`config.mk`:
```
export PLATFORM = ihp-sg13g2
export DESIGN_NAME = shift_sched
export DESIGN_NICKNAME = d
export VERILOG_FILES = /design/src/rtl/shift_sched_pkg.sv /design/src/rtl/shift_step.sv /design/src/rtl/shift_sched.sv
export VERILOG_INCLUDE_DIRS = /design/src /design/src/rtl
export SDC_FILE = /design/constraint.sdc
export NUM_CORES = 1
export LEC_CHECK = 0
export ABC_AREA = 0
export BUFFER_PORTS_ARGS = -buffer_cell sg13g2_buf_2
export CORE_UTILIZATION = 40
export CTS_BUF_LIST = sg13g2_buf_4
export CTS_CLUSTER_SIZE = 5
export DETAILED_ROUTE_END_ITERATION = 12
export PLACE_DENSITY = 0.64
export SLEW_MARGIN = 5
export SYNTH_ARGS = -nofsm -noshare
export SYNTH_HDL_FRONTEND = slang
export SYNTH_SLANG_ARGS = --single-unit
```
`constraint.sdc`:
```
create_clock -name clk -period 1.8 [get_ports clk]
set_clock_uncertainty 0.15 [all_clocks]
set_input_delay 0.09 -clock clk [delete_from_list [all_inputs] [get_ports clk]]
set_output_delay 0.09 -clock clk [all_outputs]
set_load 0.1 [all_outputs]
```
`src/rtl/shift_defs.vh`:
```
// Shared op-code and state encodings for the iterative shift scheduler.
`ifndef SHIFT_DEFS_VH
`define SHIFT_DEFS_VH
`define OP_ROL   2'b00
`define OP_SLL   2'b01
`define OP_ROR   2'b10
`define OP_SRL   2'b11
`define ST_IDLE  2'b00
`define ST_SHIFT 2'b01
`define ST_DONE  2'b10
`endif

```
`src/rtl/shift_sched_pkg.sv`:
```
// Types, sizes and helpers shared by the shift scheduler and its stage.
`include "shift_defs.vh"

package shift_sched_pkg;
    localparam int WIDTH = 16;
    localparam int NREQ  = 2;
    localparam int AMT_W = 4;

    typedef enum logic [1:0] {
        IDLE  = `ST_IDLE,
        SHIFT = `ST_SHIFT,
        DONE  = `ST_DONE
    } state_t;

    typedef enum logic [1:0] {
        ROL = `OP_ROL,
        SLL = `OP_SLL,
        ROR = `OP_ROR,
        SRL = `OP_SRL
    } op_t;

    // Last stage index that has to run: position of the highest set amount bit.
    function automatic logic [1:0] msb_idx(input logic [AMT_W-1:0] amt);
        if (amt[3])      return 2'd3;
        else if (amt[2]) return 2'd2;
        else if (amt[1]) return 2'd1;
        else             return 2'd0;
    endfunction
endpackage

```
`src/rtl/shift_step.sv`:
```
// One stage of the logarithmic shifter: shift or rotate by 2^k when enabled.
module shift_step
    import shift_sched_pkg::*;
(
    input  logic [WIDTH-1:0] in,
    input  logic [1:0]       k,
    input  logic [1:0]       op,
    input  logic             en,
    output logic [WIDTH-1:0] out
);
    logic [4:0]         s;
    logic [2*WIDTH-1:0] dbl;
    logic [2*WIDTH-1:0] rl;
    logic [2*WIDTH-1:0] rr;

    always_comb begin
        s   = 5'd1 << k;
        dbl = {in, in};
        rl  = dbl << s;
        rr  = dbl >> s;
        out = in;
        if (en) begin
            case (op)
                ROL:     out = rl[2*WIDTH-1:WIDTH];
                SLL:     out = in << s;
                ROR:     out = rr[WIDTH-1:0];
                default: out = in >> s;
            endcase
        end
    end
endmodule

```
`src/rtl/shift_sched.sv`:
```
// Two-requester round-robin front end around a single reusable shift stage,
// sequencing only the stages whose amount bit can matter.
module shift_sched
    import shift_sched_pkg::*;
(
    input  logic              clk,
    input  logic              rst_n,
    input  logic [NREQ-1:0]   req_valid,
    output logic [NREQ-1:0]   req_ready,
    input  logic [WIDTH-1:0]  req_a0,
    input  logic [AMT_W-1:0]  req_amt0,
    input  logic [1:0]        req_op0,
    input  logic [WIDTH-1:0]  req_a1,
    input  logic [AMT_W-1:0]  req_amt1,
    input  logic [1:0]        req_op1,
    output logic              rsp_valid,
    output logic              rsp_id,
    output logic [WIDTH-1:0]  rsp_data,
    input  logic              rsp_ready,
    output logic              busy
);
    state_t             state_q, state_d;
    logic               ptr_q, ptr_d;
    logic               id_q, id_d;
    logic [WIDTH-1:0]   work_q, work_d;
    logic [AMT_W-1:0]   amt_q, amt_d;
    logic [1:0]         op_q, op_d;
    logic [1:0]         k_q, k_d;
    logic               rsp_valid_q, rsp_valid_d;
    logic               busy_q, busy_d;
    logic [NREQ-1:0]    grant;
    logic [WIDTH-1:0]   step_out;

    // Ready is offered only in IDLE and is suppressed while reset is held.
    always_comb begin
        grant = '0;
        if (rst_n && state_q == IDLE) begin
            if (&req_valid) grant = ptr_q ? 2'b10 : 2'b01;
            else            grant = req_valid;
        end
    end
    assign req_ready = grant;

    shift_step u_step (
        .in  (work_q),
        .k   (k_q),
        .op  (op_q),
        .en  (amt_q[k_q]),
        .out (step_out)
    );

    always_comb begin
        state_d = state_q;
        ptr_d   = ptr_q;
        id_d    = id_q;
        work_d  = work_q;
        amt_d   = amt_q;
        op_d    = op_q;
        k_d     = k_q;
        case (state_q)
            IDLE: begin
                if (|grant) begin
                    id_d   = grant[1];
                    ptr_d  = ~grant[1];
                    work_d = grant[1] ? req_a1   : req_a0;
                    amt_d  = grant[1] ? req_amt1 : req_amt0;
                    op_d   = grant[1] ? req_op1  : req_op0;
                    k_d    = 2'd0;
                    state_d = (amt_d == '0) ? DONE : SHIFT;
                end
            end
            SHIFT: begin
                work_d = step_out;
                if (k_q == msb_idx(amt_q)) state_d = DONE;
                else                       k_d = k_q + 2'd1;
            end
            DONE: begin
                if (rsp_ready) state_d = IDLE;
            end
            default: state_d = IDLE;
        endcase
        rsp_valid_d = (state_d == DONE);
        busy_d      = (state_d != IDLE);
    end

    always_ff @(posedge clk or negedge rst_n) begin
        if (!rst_n) begin
            state_q     <= IDLE;
            ptr_q       <= 1'b0;
            id_q        <= 1'b0;
            work_q      <= '0;
            amt_q       <= '0;
            op_q        <= 2'b00;
            k_q         <= 2'd0;
            rsp_valid_q <= 1'b0;
            busy_q      <= 1'b0;
        end else begin
            state_q     <= state_d;
            ptr_q       <= ptr_d;
            id_q        <= id_d;
            work_q      <= work_d;
            amt_q       <= amt_d;
            op_q        <= op_d;
            k_q         <= k_d;
            rsp_valid_q <= rsp_valid_d;
            busy_q      <= busy_d;
        end
    end

    assign rsp_valid = rsp_valid_q;
    assign rsp_id    = id_q;
    assign rsp_data  = work_q;
    assign busy      = busy_q;
endmodule

```
=== Word level (Yosys, flattened, before mapping) ===
Index checks and enable logic that the tools add are counted.

* Equal/unequal tests: 9
* Mux-type cells: 24
* Bitwise logic cells: 1
* Shifts and indexed selects: 5
* $add $sub $neg: 1
* Magnitude comparators: 1
* Reduce and logical (&&, ||, !) cells: 11

{| class="wikitable"
|+ Operator list
! kind !! number
|-
| two-way mux 16 bit || 3
|-
| case mux 16 bit (3 select lines) || 1
|-
| case mux 16 bit (2 select lines) || 1
|-
| << shifter 32 x 5 -> 32 bit || 1
|-
| >> shifter 32 x 5 -> 16 bit || 1
|-
| two-way mux 2 bit || 13
|-
| << shifter 16 x 5 -> 16 bit || 1
|-
| >> shifter 16 x 5 -> 16 bit || 1
|-
| == test 2 bit, second input constant || 3
|-
| case mux 2 bit (3 select lines) || 1
|-
| AND reduction 3 bit || 2
|-
| << shifter 1 x 2 -> 5 bit, first input constant || 1
|-
| == test 2 x 1 -> 1 bit, second input constant || 2
|-
| zero test 2 bit || 2
|-
| zero test 4 bit || 1
|-
| two-way mux 4 bit || 1
|-
| != test 2 x 1 -> 1 bit, second input constant || 2
|-
| case mux 2 bit (2 select lines) || 1
|-
| AND reduction 2 bit || 2
|-
| nonzero test 2 bit || 2
|-
| less-than comparator 2 x 3 -> 1 bit, second input constant || 1
|-
| adder 2 x 1 -> 2 bit, second input constant || 1
|-
| binary-select mux 1 bit (select 2 bit) || 1
|-
| == test 2 bit || 1
|-
| other kinds (5) || 6
|}

* Word-level logic and storage cells: 61
* Input port bits: 49
* Flip-flop bits (word level): 30
* Output and inout port bits: 21

=== Logic depth before layout (Yosys ltp) ===
Gate-level depths: netlist of run 1.

* Word-level depth: 9
* Depth in mapped cells: 8
* Gate-level depth less buffers: 6

=== Modules after synthesis ===
Synthesis of run 1 repeated with hierarchy kept, for this count alone.

* Cell total of the unflattened synthesis: 335
* Area total of the unflattened synthesis: 4895.8 um^2

{| class="wikitable"
|+ Modules (own cells, without submodules)
! module !! instances !! cells each !! area each (um^2) !! sequential area each (um^2)
|-
| shift_sched || 1 || 164 || 2827.9 || 1420.7
|-
| shift_step || 1 || 171 || 2067.9 || 0.0
|}

=== Worst setup path after synthesis of run 1 ===
OpenSTA, ideal clock, no wires.

* Path type: reg-to-reg
* Start: register rsp_valid (netlist name)
* End: register amt_q[3]
* Setup time: 0.119 ns
* Arrival: 1.548 ns
* Stages on the path, launching flop included: 9
* Slack: -0.017 ns
* Required time: 1.531 ns
* Clock period less this slack: 1.817 ns
* Path buffers: 2
* Cell sequence: dfrbpq_1 -> nor2_2 -> nand4_1 -> buf_1 -> inv_1 -> buf_1 -> nand2_1 -> o21ai_1 -> mux2_2

{| class="wikitable"
|+ RTL lines
! what !! RTL line !! RTL
|-
| end signal: assignment || shift_sched.sv:102 || <nowiki>amt_q <= amt_d;</nowiki>
|-
| end: declaration || shift_sched.sv:26 || <nowiki>logic [AMT_W-1:0] amt_q, amt_d;</nowiki>
|}

==> report_table.html, run 1 <==
<table>
<tr><th>Metric</th><th>Value</th></tr>
<tr><th colspan="2">Run status</th></tr>
<tr><td>Result of the run</td><td>complete, no violations</td></tr>
<tr><th colspan="2">Clocking</th></tr>
<tr><td>Number of sinks handled by clock tree synthesis</td><td>29</td></tr>
<tr><td>Clock tree from TritonCTS</td><td>built</td></tr>
<tr><td>Clock transition at the registers of the reported paths</td><td>50 ps</td></tr>
<tr><td>Inserted Clock Buffers</td><td>9</td></tr>
<tr><td>Clock tree root buffer cell</td><td>sg13g2_buf_4</td></tr>
<tr><td>H-Tree Level Count</td><td>3</td></tr>
<tr><td>Post-CTS repair timing setup buffer count</td><td>0</td></tr>
<tr><td>Clock network latency to the later pin of the worst-skew pair</td><td>230 ps</td></tr>
<tr><td>Clk buf depth</td><td>2</td></tr>
<tr><th colspan="2">Layout</th></tr>
<tr><td>Layout overhead on the synthesized area</td><td>25.3%</td></tr>
<tr><td>Layout cell share with drive strength beyond 1</td><td>0.187</td></tr>
<tr><td>Filler cell count</td><td>705</td></tr>
<tr><td>Final antenna diode count</td><td>0</td></tr>
<tr><td>Post-Route Utilization</td><td>0.522</td></tr>
<tr><td>Post-route insts no fill</td><td>477</td></tr>
<tr><td>Design Area, Final</td><td>6010 µm²</td></tr>
<tr><td>Net count, final</td><td>525</td></tr>
<tr><th colspan="2">Timing</th></tr>
<tr><td>Total count of hold-check failures in the final report</td><td>0</td></tr>
<tr><td>Worst hold-check slack</td><td>20.0 ps</td></tr>
<tr><td>Max-slew headroom</td><td>0.880</td></tr>
<tr><td>Final period demand of the worst path</td><td>1720 ps</td></tr>
<tr><td>Final-layout setup total negative slack</td><td>0 ps</td></tr>
<tr><td>Max Fclk</td><td>583 MHz</td></tr>
<tr><td>Crit share post-route</td><td>0.954</td></tr>
<tr><td>Max-fanout violation count</td><td>0</td></tr>
<tr><td>RSZ-0062 raised after global routing</td><td>no</td></tr>
<tr><td>Final setup violation count</td><td>0</td></tr>
<tr><td>Slew at the pin closest to its max-slew limit</td><td>301 ps</td></tr>
<tr><td>Max-slew violations</td><td>0</td></tr>
<tr><th colspan="2">Drt</th></tr>
<tr><td>Final Routed Wirelength</td><td>13.4 mm</td></tr>
<tr><td>Wirelength per Cell</td><td>28.0 µm</td></tr>
<tr><td>Remaining routing DRC violations</td><td>0</td></tr>
<tr><td>Routed wire length on Metal4</td><td>975 µm</td></tr>
<tr><td>Iteration count of the initial detailed-routing pass</td><td>4</td></tr>
<tr><td>Metal2 WL</td><td>6.10 mm</td></tr>
<tr><td>Remaining antenna violation count</td><td>0</td></tr>
<tr><td>Total via count in the routed design</td><td>3145</td></tr>
<tr><td>DR iter-0 viols</td><td>233</td></tr>
<tr><td>Metal3 wire length</td><td>6.24 mm</td></tr>
<tr><td>Via density per instance</td><td>6.59</td></tr>
<tr><th colspan="2">Logic synthesis</th></tr>
<tr><td>#FFs+latches synth</td><td>29</td></tr>
<tr><td>Summed instance area of the synthesized netlist</td><td>4800 µm²</td></tr>
<tr><td>YS warnings</td><td>1</td></tr>
<tr><td>Net Count, Synth</td><td>403</td></tr>
<tr><td>Count of cell types in the netlist</td><td>29</td></tr>
<tr><td>Cell taking the most area after synthesis</td><td>sg13g2_dfrbpq_1</td></tr>
<tr><td>Number of instances in the synthesized netlist</td><td>354</td></tr>
<tr><td>Largest cells by area after synthesis</td><td>sg13g2_dfrbpq_1 30%, sg13g2_a21oi_1 9.1%, sg13g2_o21ai_1 7.2%, sg13g2_nand2_1 5.9%, sg13g2_mux2_1 5.7%</td></tr>
<tr><td>Synth top area share</td><td>0.296</td></tr>
<tr><td>Synthesized area divided by synthesized cell count</td><td>13.6 µm²</td></tr>
<tr><td>Sequential element share of the synthesized area</td><td>0.296</td></tr>
<tr><th colspan="2">Floorplan</th></tr>
<tr><td>Std-Cell Core Area</td><td>11500 µm²</td></tr>
<tr><td>Starting density of the core</td><td>0.416</td></tr>
<tr><td>Die area</td><td>20900 µm²</td></tr>
<tr><td>Horiz. Die Dim</td><td>145 µm</td></tr>
<tr><td>Tapcell count</td><td>0</td></tr>
<tr><td>Number of top-level design ports</td><td>70</td></tr>
<tr><td>Die Span Y</td><td>145 µm</td></tr>
<tr><td>Number of standard-cell rows in the floorplan</td><td>28</td></tr>
<tr><th colspan="2">Placement</th></tr>
<tr><td>Final weighted congestion in routability-driven placement</td><td>0.517</td></tr>
<tr><td>Number of I/O port buffers</td><td>69</td></tr>
<tr><td>Instance count after placement with tap cells included</td><td>441</td></tr>
<tr><td>Area after detailed placement</td><td>5470 µm²</td></tr>
<tr><td>Detailed placement HPWL</td><td>10.4 mm</td></tr>
<tr><th colspan="2">Worst setup path</th></tr>
<tr><td>Type of the worst setup path</td><td>reg2reg</td></tr>
<tr><td>Maximum fanout along the worst path</td><td>4</td></tr>
<tr><td>Worst path required time</td><td>1760 ps</td></tr>
<tr><td>Setup slack of the worst register-to-register path</td><td>80 ps</td></tr>
<tr><td>Data arrival time of the critical path</td><td>1670 ps</td></tr>
<tr><td>Kind of end point of the critical path</td><td>flip-flop</td></tr>
<tr><td>Startpoint type of the worst setup path</td><td>flip-flop</td></tr>
<tr><th colspan="2">GRT</th></tr>
<tr><td>Global-route wire length before repair</td><td>20.7 mm</td></tr>
<tr><td>All-Layer GR Usage</td><td>0.0867</td></tr>
<tr><td>Vias in the first global route</td><td>3171</td></tr>
<tr><td>Number of antenna violations at the first check in global routing</td><td>0</td></tr>
<tr><td>Overflow left after global routing</td><td>0</td></tr>
<tr><td>Pin count of the biggest net entering global routing</td><td>9</td></tr>
<tr><th colspan="2">Pwr</th></tr>
<tr><td>Cell area power density</td><td>856 nW/µm²</td></tr>
<tr><td>Leak</td><td>0.374 µW</td></tr>
<tr><td>Internal power</td><td>2680 µW</td></tr>
<tr><td>Clock network fraction of total power</td><td>0.070</td></tr>
<tr><td>Maximum vdd ir drop</td><td>0.00752 V</td></tr>
<tr><td>Share of total power in combinational logic</td><td>0.613</td></tr>
<tr><td>Switching power</td><td>2470 µW</td></tr>
<tr><td>Proportion of power drawn by flip-flops and latches</td><td>0.317</td></tr>
<tr><td>Sw Share</td><td>0.479</td></tr>
<tr><th colspan="2">Run</th></tr>
<tr><td>Count of maximum capacitance violations</td><td>0</td></tr>
<tr><th colspan="2">Min path</th></tr>
<tr><td>Class of the tightest hold or removal check</td><td>in2reg</td></tr>
</table>
[cell type report]
| class | count | area (µm²) | share of cell area |
|---|---|---|---|
| multi-input cells | 282 | 3000 | 0.498 |
| flip-flops and latches | 29 | 1420 | 0.236 |
| repair buffers | 140 | 1370 | 0.228 |
| clock buffers | 9 | 131 | 0.0217 |
| inverters | 14 | 81.6 | 0.0136 |
| clock inverters | 3 | 16.3 | 0.00271 |
[path summary, 6_finish.rpt]
path                        startpoint          end  cells after the start
max in group asynchronous        rst_n  rsp_data[3]                      3
hold reg to reg            rsp_data[2]  rsp_data[2]                      2
hold / removal               req_a1[6]  rsp_data[6]                      4
setup reg to reg             rsp_valid      op_q[0]                      7
min in group asynchronous        rst_n      op_q[0]                      2
setup / recovery             rsp_valid      op_q[0]                      7
[through the flow]
stage | setup slack (ps) | total power, µW
after floorplan | 102 | 3900
after global placement | 335 | 4630
after detailed placement | 304 | 4630
after CTS | 61.4 | 5130
after global routing | 5.74 | 5460
final | 83.7 | 5150
[logic make-up after synthesis]
| group | after synthesis | share of synthesized area |
|---|---|---|
| AO/OA/AOI/OAI | 120 | 0.254 |
| buffers and inverters | 43 | 0.0798 |
| flip-flops | 29 | 0.296 |
| multiplexers | 24 | 0.121 |
| AND/OR/NAND/NOR | 138 | 0.250 |
[power groups by stage]
stage          sequential [µW]  combinational, µW  clock (µW)
6_report                  1630               3150         358
2_1_floorplan             2190               1710           0
4_1_cts                   1630               3130         369
3_3_place_gp              1640               2990           0
5_1_grt                   1680               3390         394
3_5_place_dp              1640               2990           0
[placed cells by master (no fill, tap or decap), drive strengths merged, types with 10 or more instances in the layout]
cell type    count
nor2            14
mux2            17
nand2b          14
a221oi          15
buf            125
a21oi           48
o21ai           38
dfrbpq          29
inv             17
nor3            10
nor2b           17
a22oi           12
dlygate4sd3     24
nand3           11
nand2           39
and2            12
[synth_stat cells (all sizes together)]
library cell	n
a21oi	48
nand2	39
o21ai	38
buf	29
dfrbpq	29
mux2	17
nor2b	17
a221oi	15
inv	14
nand2b	14
nor2	14
a22oi	12
and2	12
nand3	11
nor3	10
a21o	7
mux4	7
or2	7
and3	4
nand4	4
nor4	4
nand3b	1
or3	1
[critical path, stage by stage (launching register included)]
cell and delay, ps:
sg13g2_dfrbpq_1 210, sg13g2_nor2_2 110, sg13g2_nand4_1 150, sg13g2_inv_1 100
sg13g2_nand3_1 90, sg13g2_dlygate4sd3_1 390, sg13g2_nand2_1 40, sg13g2_dlygate4sd3_1 360
[routing by layer]
metal,part of all wire,track usage,vias to the layer above
Metal5,0.0046,0.00118,-
Metal4,0.073,0,4
Metal3,0.47,0.144,180
Metal2,0.46,0.209,1410
Metal1,-,-,1551
[state kept, by name, indices dropped and copies added, names as in the netlist]
signal,cells
ptr_q,1
k_q,2
busy,1
rsp_valid,1
rsp_data,16
amt_q,4
op_q,2
state_q,1
rsp_id,1
[repair_timing]
action                                  in CTS  in global routing
hold endpoints to repair                    14                  0
hold buffers                                24                  0
resized for setup                            0                  2
endpoints found under the setup margin       0                  4
No activity file was read; power rests on OpenSTA's default activity.
==> run 2: changes to the inputs <==
--- a/config.mk
+++ b/config.mk
@@ -8,6 +8,7 @@
 export LEC_CHECK = 0
 export ABC_AREA = 0
 export BUFFER_PORTS_ARGS = -buffer_cell sg13g2_buf_2
+export CORE_ASPECT_RATIO = 2
 export CORE_UTILIZATION = 40
 export CTS_BUF_LIST = sg13g2_buf_4
 export CTS_CLUSTER_SIZE = 5
==> run 2 against run 1 <==
Global-route usage grew 0.86 points. Largest cell class unchanged. Sequential power up 2%. Critical path depth increased by 3.
==> report_table.html, run 2 (synthesis results as in run 1) <==
<table>
<tr><th>Metric</th><th>Value</th></tr>
<tr><th colspan="2">Pwr</th></tr>
<tr><td>Cell area power density</td><td>862 nW/µm²</td></tr>
<tr><td>Maximum vdd ir drop</td><td>0.00677 V</td></tr>
<tr><td>Leak</td><td>0.373 µW</td></tr>
<tr><th colspan="2">Floorplan</th></tr>
<tr><td>Number of standard-cell rows in the floorplan</td><td>40</td></tr>
<tr><td>Number of top-level design ports</td><td>70</td></tr>
<tr><td>Die Span Y</td><td>190 µm</td></tr>
<tr><td>Tapcell count</td><td>0</td></tr>
<tr><td>Starting density of the core</td><td>0.413</td></tr>
<tr><td>Horiz. Die Dim</td><td>112 µm</td></tr>
<tr><td>Std-Cell Core Area</td><td>11600 µm²</td></tr>
<tr><td>Die area</td><td>21400 µm²</td></tr>
<tr><th colspan="2">Layout</th></tr>
<tr><td>Area taken by multi-input logic gates</td><td>3000 µm²</td></tr>
<tr><td>Filler cell count</td><td>723</td></tr>
<tr><td>Commonest non-fill, non-tap cell in the layout</td><td>sg13g2_buf_2</td></tr>
<tr><td>Layout overhead on the synthesized area</td><td>27.6%</td></tr>
<tr><td>Layout cell share with drive strength beyond 1</td><td>0.191</td></tr>
<tr><td>Final antenna diode count</td><td>0</td></tr>
<tr><td>Most used cells in the layout excluding fill and tap cells</td><td>73 x sg13g2_buf_2, 48 x sg13g2_a21oi_1, 44 x sg13g2_buf_1, 39 x sg13g2_nand2_1, 38 x sg13g2_o21ai_1</td></tr>
<tr><td>Sequential cell area in the final layout</td><td>1420 µm²</td></tr>
<tr><td>Net count, final</td><td>530</td></tr>
<tr><td>Design Area, Final</td><td>6120 µm²</td></tr>
<tr><td>Largest register FFs</td><td>16</td></tr>
<tr><td>Post-route insts no fill</td><td>482</td></tr>
<tr><th colspan="2">Drt</th></tr>
<tr><td>Routed wire length on Metal4</td><td>2.13 mm</td></tr>
<tr><td>Metal3 wire length</td><td>4.63 mm</td></tr>
<tr><td>Remaining routing DRC violations</td><td>0</td></tr>
<tr><td>DR iter-0 viols</td><td>327</td></tr>
<tr><td>Total via count in the routed design</td><td>3293</td></tr>
<tr><td>Wirelength per Cell</td><td>30.2 µm</td></tr>
<tr><td>Final Routed Wirelength</td><td>14.6 mm</td></tr>
<tr><td>Remaining antenna violation count</td><td>0</td></tr>
<tr><td>Iteration count of the initial detailed-routing pass</td><td>4</td></tr>
<tr><td>Via density per instance</td><td>6.83</td></tr>
<tr><td>Metal2 WL</td><td>7.74 mm</td></tr>
<tr><th colspan="2">Timing</th></tr>
<tr><td>Max-slew headroom</td><td>0.871</td></tr>
<tr><td>Max-fanout violation count</td><td>0</td></tr>
<tr><td>Slew at the pin closest to its max-slew limit</td><td>324 ps</td></tr>
<tr><td>Final period demand of the worst path</td><td>1730 ps</td></tr>
<tr><td>Total count of hold-check failures in the final report</td><td>0</td></tr>
<tr><td>Worst hold-check slack</td><td>22.7 ps</td></tr>
<tr><td>Final-layout setup total negative slack</td><td>0 ps</td></tr>
<tr><td>Max-slew violations</td><td>0</td></tr>
<tr><td>Max Fclk</td><td>579 MHz</td></tr>
<tr><td>Crit share post-route</td><td>0.960</td></tr>
<tr><td>Final setup violation count</td><td>0</td></tr>
<tr><th colspan="2">Placement</th></tr>
<tr><td>Final weighted congestion in routability-driven placement</td><td>0.600</td></tr>
<tr><td>Detailed placement HPWL</td><td>11.7 mm</td></tr>
<tr><td>Instance count after placement with tap cells included</td><td>443</td></tr>
<tr><td>Area after detailed placement</td><td>5540 µm²</td></tr>
<tr><td>Number of I/O port buffers</td><td>69</td></tr>
<tr><th colspan="2">Worst setup path</th></tr>
<tr><td>Type of the worst setup path</td><td>in2reg</td></tr>
<tr><td>Worst path required time</td><td>1750 ps</td></tr>
<tr><td>Cell with the largest stage delay on the worst path</td><td>sg13g2_dlygate4sd3_1</td></tr>
<tr><td>Top delay family on crit path</td><td>buffers and inverters</td></tr>
<tr><td>Worst Reg-to-Reg Cells</td><td>7</td></tr>
<tr><td>CP Depth</td><td>10</td></tr>
<tr><td>Kind of end point of the critical path</td><td>flip-flop</td></tr>
<tr><td>Maximum fanout along the worst path</td><td>7</td></tr>
<tr><td>Startpoint type of the worst setup path</td><td>primary input</td></tr>
<tr><td>Maximum cell stage delay along the critical path</td><td>400 ps</td></tr>
<tr><td>Critical-path cell list</td><td>dlygate4sd3_1 &gt; buf_2 &gt; nand4_1 &gt; buf_2 &gt; inv_4 &gt; buf_1 &gt; buf_4 &gt; a221oi_1 &gt; dlygate4sd3_1 &gt; a21oi_1</td></tr>
<tr><td>Number of buffer and inverter instances along the worst setup path</td><td>7</td></tr>
<tr><td>Data arrival time of the critical path</td><td>1680 ps</td></tr>
<tr><th colspan="2">Run status</th></tr>
<tr><td>Result of the run</td><td>complete, no violations</td></tr>
<tr><th colspan="2">GRT</th></tr>
<tr><td>Overflow left after global routing</td><td>0</td></tr>
<tr><td>All-Layer GR Usage</td><td>0.0953</td></tr>
<tr><td>Number of antenna violations at the first check in global routing</td><td>0</td></tr>
<tr><td>Global-route wire length before repair</td><td>21.8 mm</td></tr>
<tr><td>Vias in the first global route</td><td>3132</td></tr>
<tr><td>Pin count of the biggest net entering global routing</td><td>9</td></tr>
<tr><th colspan="2">Clocking</th></tr>
<tr><td>Clock transition at the registers of the reported paths</td><td>40 ps</td></tr>
<tr><td>Clock network latency to the later pin of the worst-skew pair</td><td>230 ps</td></tr>
<tr><td>Number of sinks handled by clock tree synthesis</td><td>29</td></tr>
<tr><td>Clk buf depth</td><td>2</td></tr>
<tr><td>H-Tree Level Count</td><td>3</td></tr>
<tr><td>Clock tree root buffer cell</td><td>sg13g2_buf_4</td></tr>
<tr><td>Inserted Clock Buffers</td><td>9</td></tr>
<tr><td>Clock tree from TritonCTS</td><td>built</td></tr>
<tr><th colspan="2">Min path</th></tr>
<tr><td>Class of the tightest hold or removal check</td><td>in2reg</td></tr>
<tr><td>Number of cells traversed by the worst hold path</td><td>4</td></tr>
<tr><th colspan="2">Run</th></tr>
<tr><td>Count of maximum capacitance violations</td><td>0</td></tr>
</table>
## run 2: final timing paths
check / from / endpoint / slack, ps
worst max-delay path: rst_n / rsp_data[12] / 70
max in group asynchronous: rst_n / rsp_data[1] / 710
worst min-delay path: req_a1[15] / rsp_data[15] / 20
min in group asynchronous: rst_n / op_q[0] / 310
worst max register to register: rsp_valid / op_q[0] / 100
worst min register to register: rsp_id / rsp_id / 160
## run 2: stage by stage
| step | utilization | total power (µW) | worst slack (ps) |
|---|---|---|---|
| 5_1_grt | 0.527 | 5570 | -7.34 |
| 4_1_cts | 0.523 | 5230 | 22.0 |
| 3_5_place_dp | 0.477 | 4720 | 293 |
| 6_report | 0.527 | 5280 | 72.4 |
| 3_3_place_gp | 0.477 | 4720 | 294 |
| 2_1_floorplan | - | 3900 | 102 |
## run 2: worst reg2reg max path, stage delays in order (launching register included)
cell and delay [ps]:
sg13g2_dfrbpq_1 210, sg13g2_nor2_2 100, sg13g2_nand4_1 190, sg13g2_inv_2 80
sg13g2_nand3_1 80, sg13g2_dlygate4sd3_1 380, sg13g2_nand2_1 40, sg13g2_dlygate4sd3_1 360
## run 2: final cells by class
cell class	instances	area share
inverters	14	0.0136
clock buffers	9	0.0213
multi-input cells	282	0.489
repair buffers	145	0.241
clock inverters	3	0.00267
flip-flops and latches	29	0.232
## run 2: routing by layer
metal   global-route usage  part of all wire
Metal2               0.275              0.53
Metal4              0.0179              0.15
Metal3               0.108              0.32
Metal5                   0            0.0036
## run 2: where the power goes
part           total (µW)  switching (µW)  internal (µW)
Clock                 353             165            187
Sequential           1670             348           1320
Combinational        3260            2040           1210
Total                5280            2560           2720
## run 2: what timing repair did
item / 4_1_cts / 5_1_grt
setup endpoints to repair: 0 / 7
hold buffers: 24 / 1
endpoints found under the hold margin: 14 / 1
setup buffers: 0 / 2
gates resized for setup: 0 / 5
==> run 3: changes to the inputs <==
--- a/config.mk
+++ b/config.mk
@@ -13,6 +13,7 @@
 export CTS_BUF_LIST = sg13g2_buf_4
 export CTS_CLUSTER_SIZE = 5
 export DETAILED_ROUTE_END_ITERATION = 12
+export MAX_ROUTING_LAYER = Metal4
 export PLACE_DENSITY = 0.64
 export SLEW_MARGIN = 5
 export SYNTH_ARGS = -nofsm -noshare
==> run 3 against run 2 <==
Global-route usage is 3.9 points higher. Final cell count is 0.21% lower. Count of clock-buffer cells in the layout did not move. Clock power up 2%. Critical path depth shrank 2. First-iteration DRC count fell by 14%. Via count increased by 0.76%. Combinational power about the same. Cell area stayed put. Critical endpoint is now op_q[0].
==> report_table.html, run 3 (synthesis results as in run 1) <==
<table>
<tr><th>Metric</th><th>Value</th></tr>
<tr><th colspan="2">Run status</th></tr>
<tr><td>Result of the run</td><td>complete, no violations</td></tr>
<tr><th colspan="2">Worst setup path</th></tr>
<tr><td>Maximum fanout along the worst path</td><td>7</td></tr>
<tr><td>Type of the worst setup path</td><td>in2reg</td></tr>
<tr><td>Kind of end point of the critical path</td><td>flip-flop</td></tr>
<tr><td>Worst path required time</td><td>1760 ps</td></tr>
<tr><td>Data arrival time of the critical path</td><td>1710 ps</td></tr>
<tr><td>Startpoint type of the worst setup path</td><td>primary input</td></tr>
<tr><th colspan="2">Pwr</th></tr>
<tr><td>Leak</td><td>0.373 µW</td></tr>
<tr><td>Cell area power density</td><td>859 nW/µm²</td></tr>
<tr><td>Clock network fraction of total power</td><td>0.068</td></tr>
<tr><td>Internal power</td><td>2710 µW</td></tr>
<tr><td>Switching power</td><td>2550 µW</td></tr>
<tr><td>Maximum vdd ir drop</td><td>0.00752 V</td></tr>
<tr><td>Share of total power in combinational logic</td><td>0.620</td></tr>
<tr><td>Overall power</td><td>5260 µW</td></tr>
<tr><td>Proportion of power drawn by flip-flops and latches</td><td>0.311</td></tr>
<tr><td>Sw Share</td><td>0.485</td></tr>
<tr><th colspan="2">Floorplan</th></tr>
<tr><td>Std-Cell Core Area</td><td>11600 µm²</td></tr>
<tr><td>Number of top-level design ports</td><td>70</td></tr>
<tr><td>Number of standard-cell rows in the floorplan</td><td>40</td></tr>
<tr><td>Horiz. Die Dim</td><td>112 µm</td></tr>
<tr><td>Die area</td><td>21400 µm²</td></tr>
<tr><td>Die Span Y</td><td>190 µm</td></tr>
<tr><td>Starting density of the core</td><td>0.413</td></tr>
<tr><td>Tapcell count</td><td>0</td></tr>
<tr><th colspan="2">Layout</th></tr>
<tr><td>Largest register FFs</td><td>16</td></tr>
<tr><td>Final antenna diode count</td><td>0</td></tr>
<tr><td>Most used cells in the layout excluding fill and tap cells</td><td>68 x sg13g2_buf_2, 48 x sg13g2_a21oi_1, 46 x sg13g2_buf_1, 39 x sg13g2_nand2_1, 38 x sg13g2_o21ai_1</td></tr>
<tr><td>Net count, final</td><td>529</td></tr>
<tr><td>Design Area, Final</td><td>6120 µm²</td></tr>
<tr><td>Layout overhead on the synthesized area</td><td>27.6%</td></tr>
<tr><td>Layout cell share with drive strength beyond 1</td><td>0.179</td></tr>
<tr><td>Commonest non-fill, non-tap cell in the layout</td><td>sg13g2_buf_2</td></tr>
<tr><th colspan="2">Min path</th></tr>
<tr><td>Class of the tightest hold or removal check</td><td>in2reg</td></tr>
<tr><th colspan="2">Timing</th></tr>
<tr><td>RSZ-0062 raised after global routing</td><td>yes</td></tr>
<tr><td>Max-fanout violation count</td><td>0</td></tr>
<tr><td>Final setup violation count</td><td>0</td></tr>
<tr><td>Max Fclk</td><td>571 MHz</td></tr>
<tr><td>Final-layout setup total negative slack</td><td>0 ps</td></tr>
<tr><td>Crit share post-route</td><td>0.973</td></tr>
<tr><td>Slew at the pin closest to its max-slew limit</td><td>318 ps</td></tr>
<tr><td>Final period demand of the worst path</td><td>1750 ps</td></tr>
<tr><td>Max-slew headroom</td><td>0.873</td></tr>
<tr><td>Total count of hold-check failures in the final report</td><td>0</td></tr>
<tr><td>Max-slew violations</td><td>0</td></tr>
<tr><th colspan="2">Placement</th></tr>
<tr><td>Number of I/O port buffers</td><td>69</td></tr>
<tr><td>Area after detailed placement</td><td>5520 µm²</td></tr>
<tr><td>Final weighted congestion in routability-driven placement</td><td>0.695</td></tr>
<tr><td>Detailed placement HPWL</td><td>11.8 mm</td></tr>
<tr><th colspan="2">GRT</th></tr>
<tr><td>Number of antenna violations at the first check in global routing</td><td>0</td></tr>
<tr><td>Vias in the first global route</td><td>3139</td></tr>
<tr><td>Global-route wire length before repair</td><td>22.2 mm</td></tr>
<tr><td>Pin count of the biggest net entering global routing</td><td>9</td></tr>
<tr><td>Overflow left after global routing</td><td>0</td></tr>
<tr><td>All-Layer GR Usage</td><td>0.135</td></tr>
<tr><th colspan="2">Clocking</th></tr>
<tr><td>Clock transition at the registers of the reported paths</td><td>40 ps</td></tr>
<tr><td>Number of sinks handled by clock tree synthesis</td><td>29</td></tr>
<tr><td>Inserted Clock Buffers</td><td>9</td></tr>
<tr><td>Clock network latency to the later pin of the worst-skew pair</td><td>230 ps</td></tr>
<tr><td>Clock tree from TritonCTS</td><td>built</td></tr>
<tr><td>Clock tree root buffer cell</td><td>sg13g2_buf_4</td></tr>
<tr><td>H-Tree Level Count</td><td>3</td></tr>
<tr><td>Clk buf depth</td><td>2</td></tr>
<tr><th colspan="2">Drt</th></tr>
<tr><td>Remaining routing DRC violations</td><td>0</td></tr>
<tr><td>DR iter-0 viols</td><td>282</td></tr>
<tr><td>Final Routed Wirelength</td><td>14.6 mm</td></tr>
<tr><td>Via density per instance</td><td>6.90</td></tr>
<tr><td>Remaining antenna violation count</td><td>0</td></tr>
<tr><td>Total via count in the routed design</td><td>3318</td></tr>
<tr><td>Wirelength per Cell</td><td>30.3 µm</td></tr>
<tr><td>Iteration count of the initial detailed-routing pass</td><td>4</td></tr>
<tr><th colspan="2">Run</th></tr>
<tr><td>Count of maximum capacitance violations</td><td>0</td></tr>
</table>
[run 3: layout make-up]
type                    instances  area (µm²)
clock buffers                   9         131
clock inverters                 3        16.3
fillers                       717        5490
inverters                      14        83.5
multi-input cells             282        3000
flip-flops and latches         29        1420
repair buffers                144        1480
[run 3: critical path, stage by stage]
cell	delay (ps)
sg13g2_dlygate4sd3_1	340
sg13g2_buf_2	120
sg13g2_nand4_1	170
sg13g2_inv_2	100
sg13g2_nand3_1	90
sg13g2_dlygate4sd3_1	400
sg13g2_nand2_1	40
sg13g2_dlygate4sd3_1	360
[run 3: what timing repair did]
action                                 4_1_cts  5_1_grt
endpoints found under the hold margin       15        1
setup buffers                                0        0
setup endpoints to repair                    0        7
hold buffers                                25        2
gates resized for setup                      0        3
[run 3: worst paths after layout]
kind	startpoint	end	slack [ps]	cells past startpoint
setup / recovery	rst_n	op_q[0]	50	8
hold / removal	req_a0[8]	rsp_data[8]	20	4
setup reg to reg	rsp_valid	op_q[0]	50	7
hold reg to reg	rsp_id	rsp_id	170	1
max in group asynchronous	rst_n	rsp_data[13]	710	4
min in group asynchronous	rst_n	rsp_id	300	2
[run 3: power by group through the flow]
stage / Combinational (µW) / Sequential (µW) / Clock, µW
4_1_cts: 3220 / 1640 / 366
5_1_grt: 3510 / 1680 / 400
3_3_place_gp: 3080 / 1640 / 0
6_report: 3260 / 1640 / 359
2_1_floorplan: 1710 / 2190 / 0
3_5_place_dp: 3070 / 1650 / 0
[run 3: layer usage]
| layer | vias up | part of all wire | routed length, µm | GRT usage |
|---|---|---|---|---|
| Metal1 | 1559 | - | - | - |
| Metal2 | 1527 | 0.55 | 8060 | 0.292 |
| Metal3 | 232 | 0.33 | 4850 | 0.109 |
| Metal4 | 0 | 0.12 | 1680 | 0.0105 |
| Metal5 | - | 0 | 0 | - |
[run 3: per-stage QoR]
step / hold slack [ps] / instances / util / setup slack (ps)
6_report: 18.7 / 481 / 0.527 / 48.4
5_1_grt: 0.502 / 481 / 0.527 / -37.2
4_1_cts: 0.187 / 479 / 0.524 / 38.5
3_5_place_dp: 112 / 442 / 0.476 / 334
3_3_place_gp: 108 / 442 / 0.476 / 336
2_1_floorplan: 35.6 / 354 / - / 102
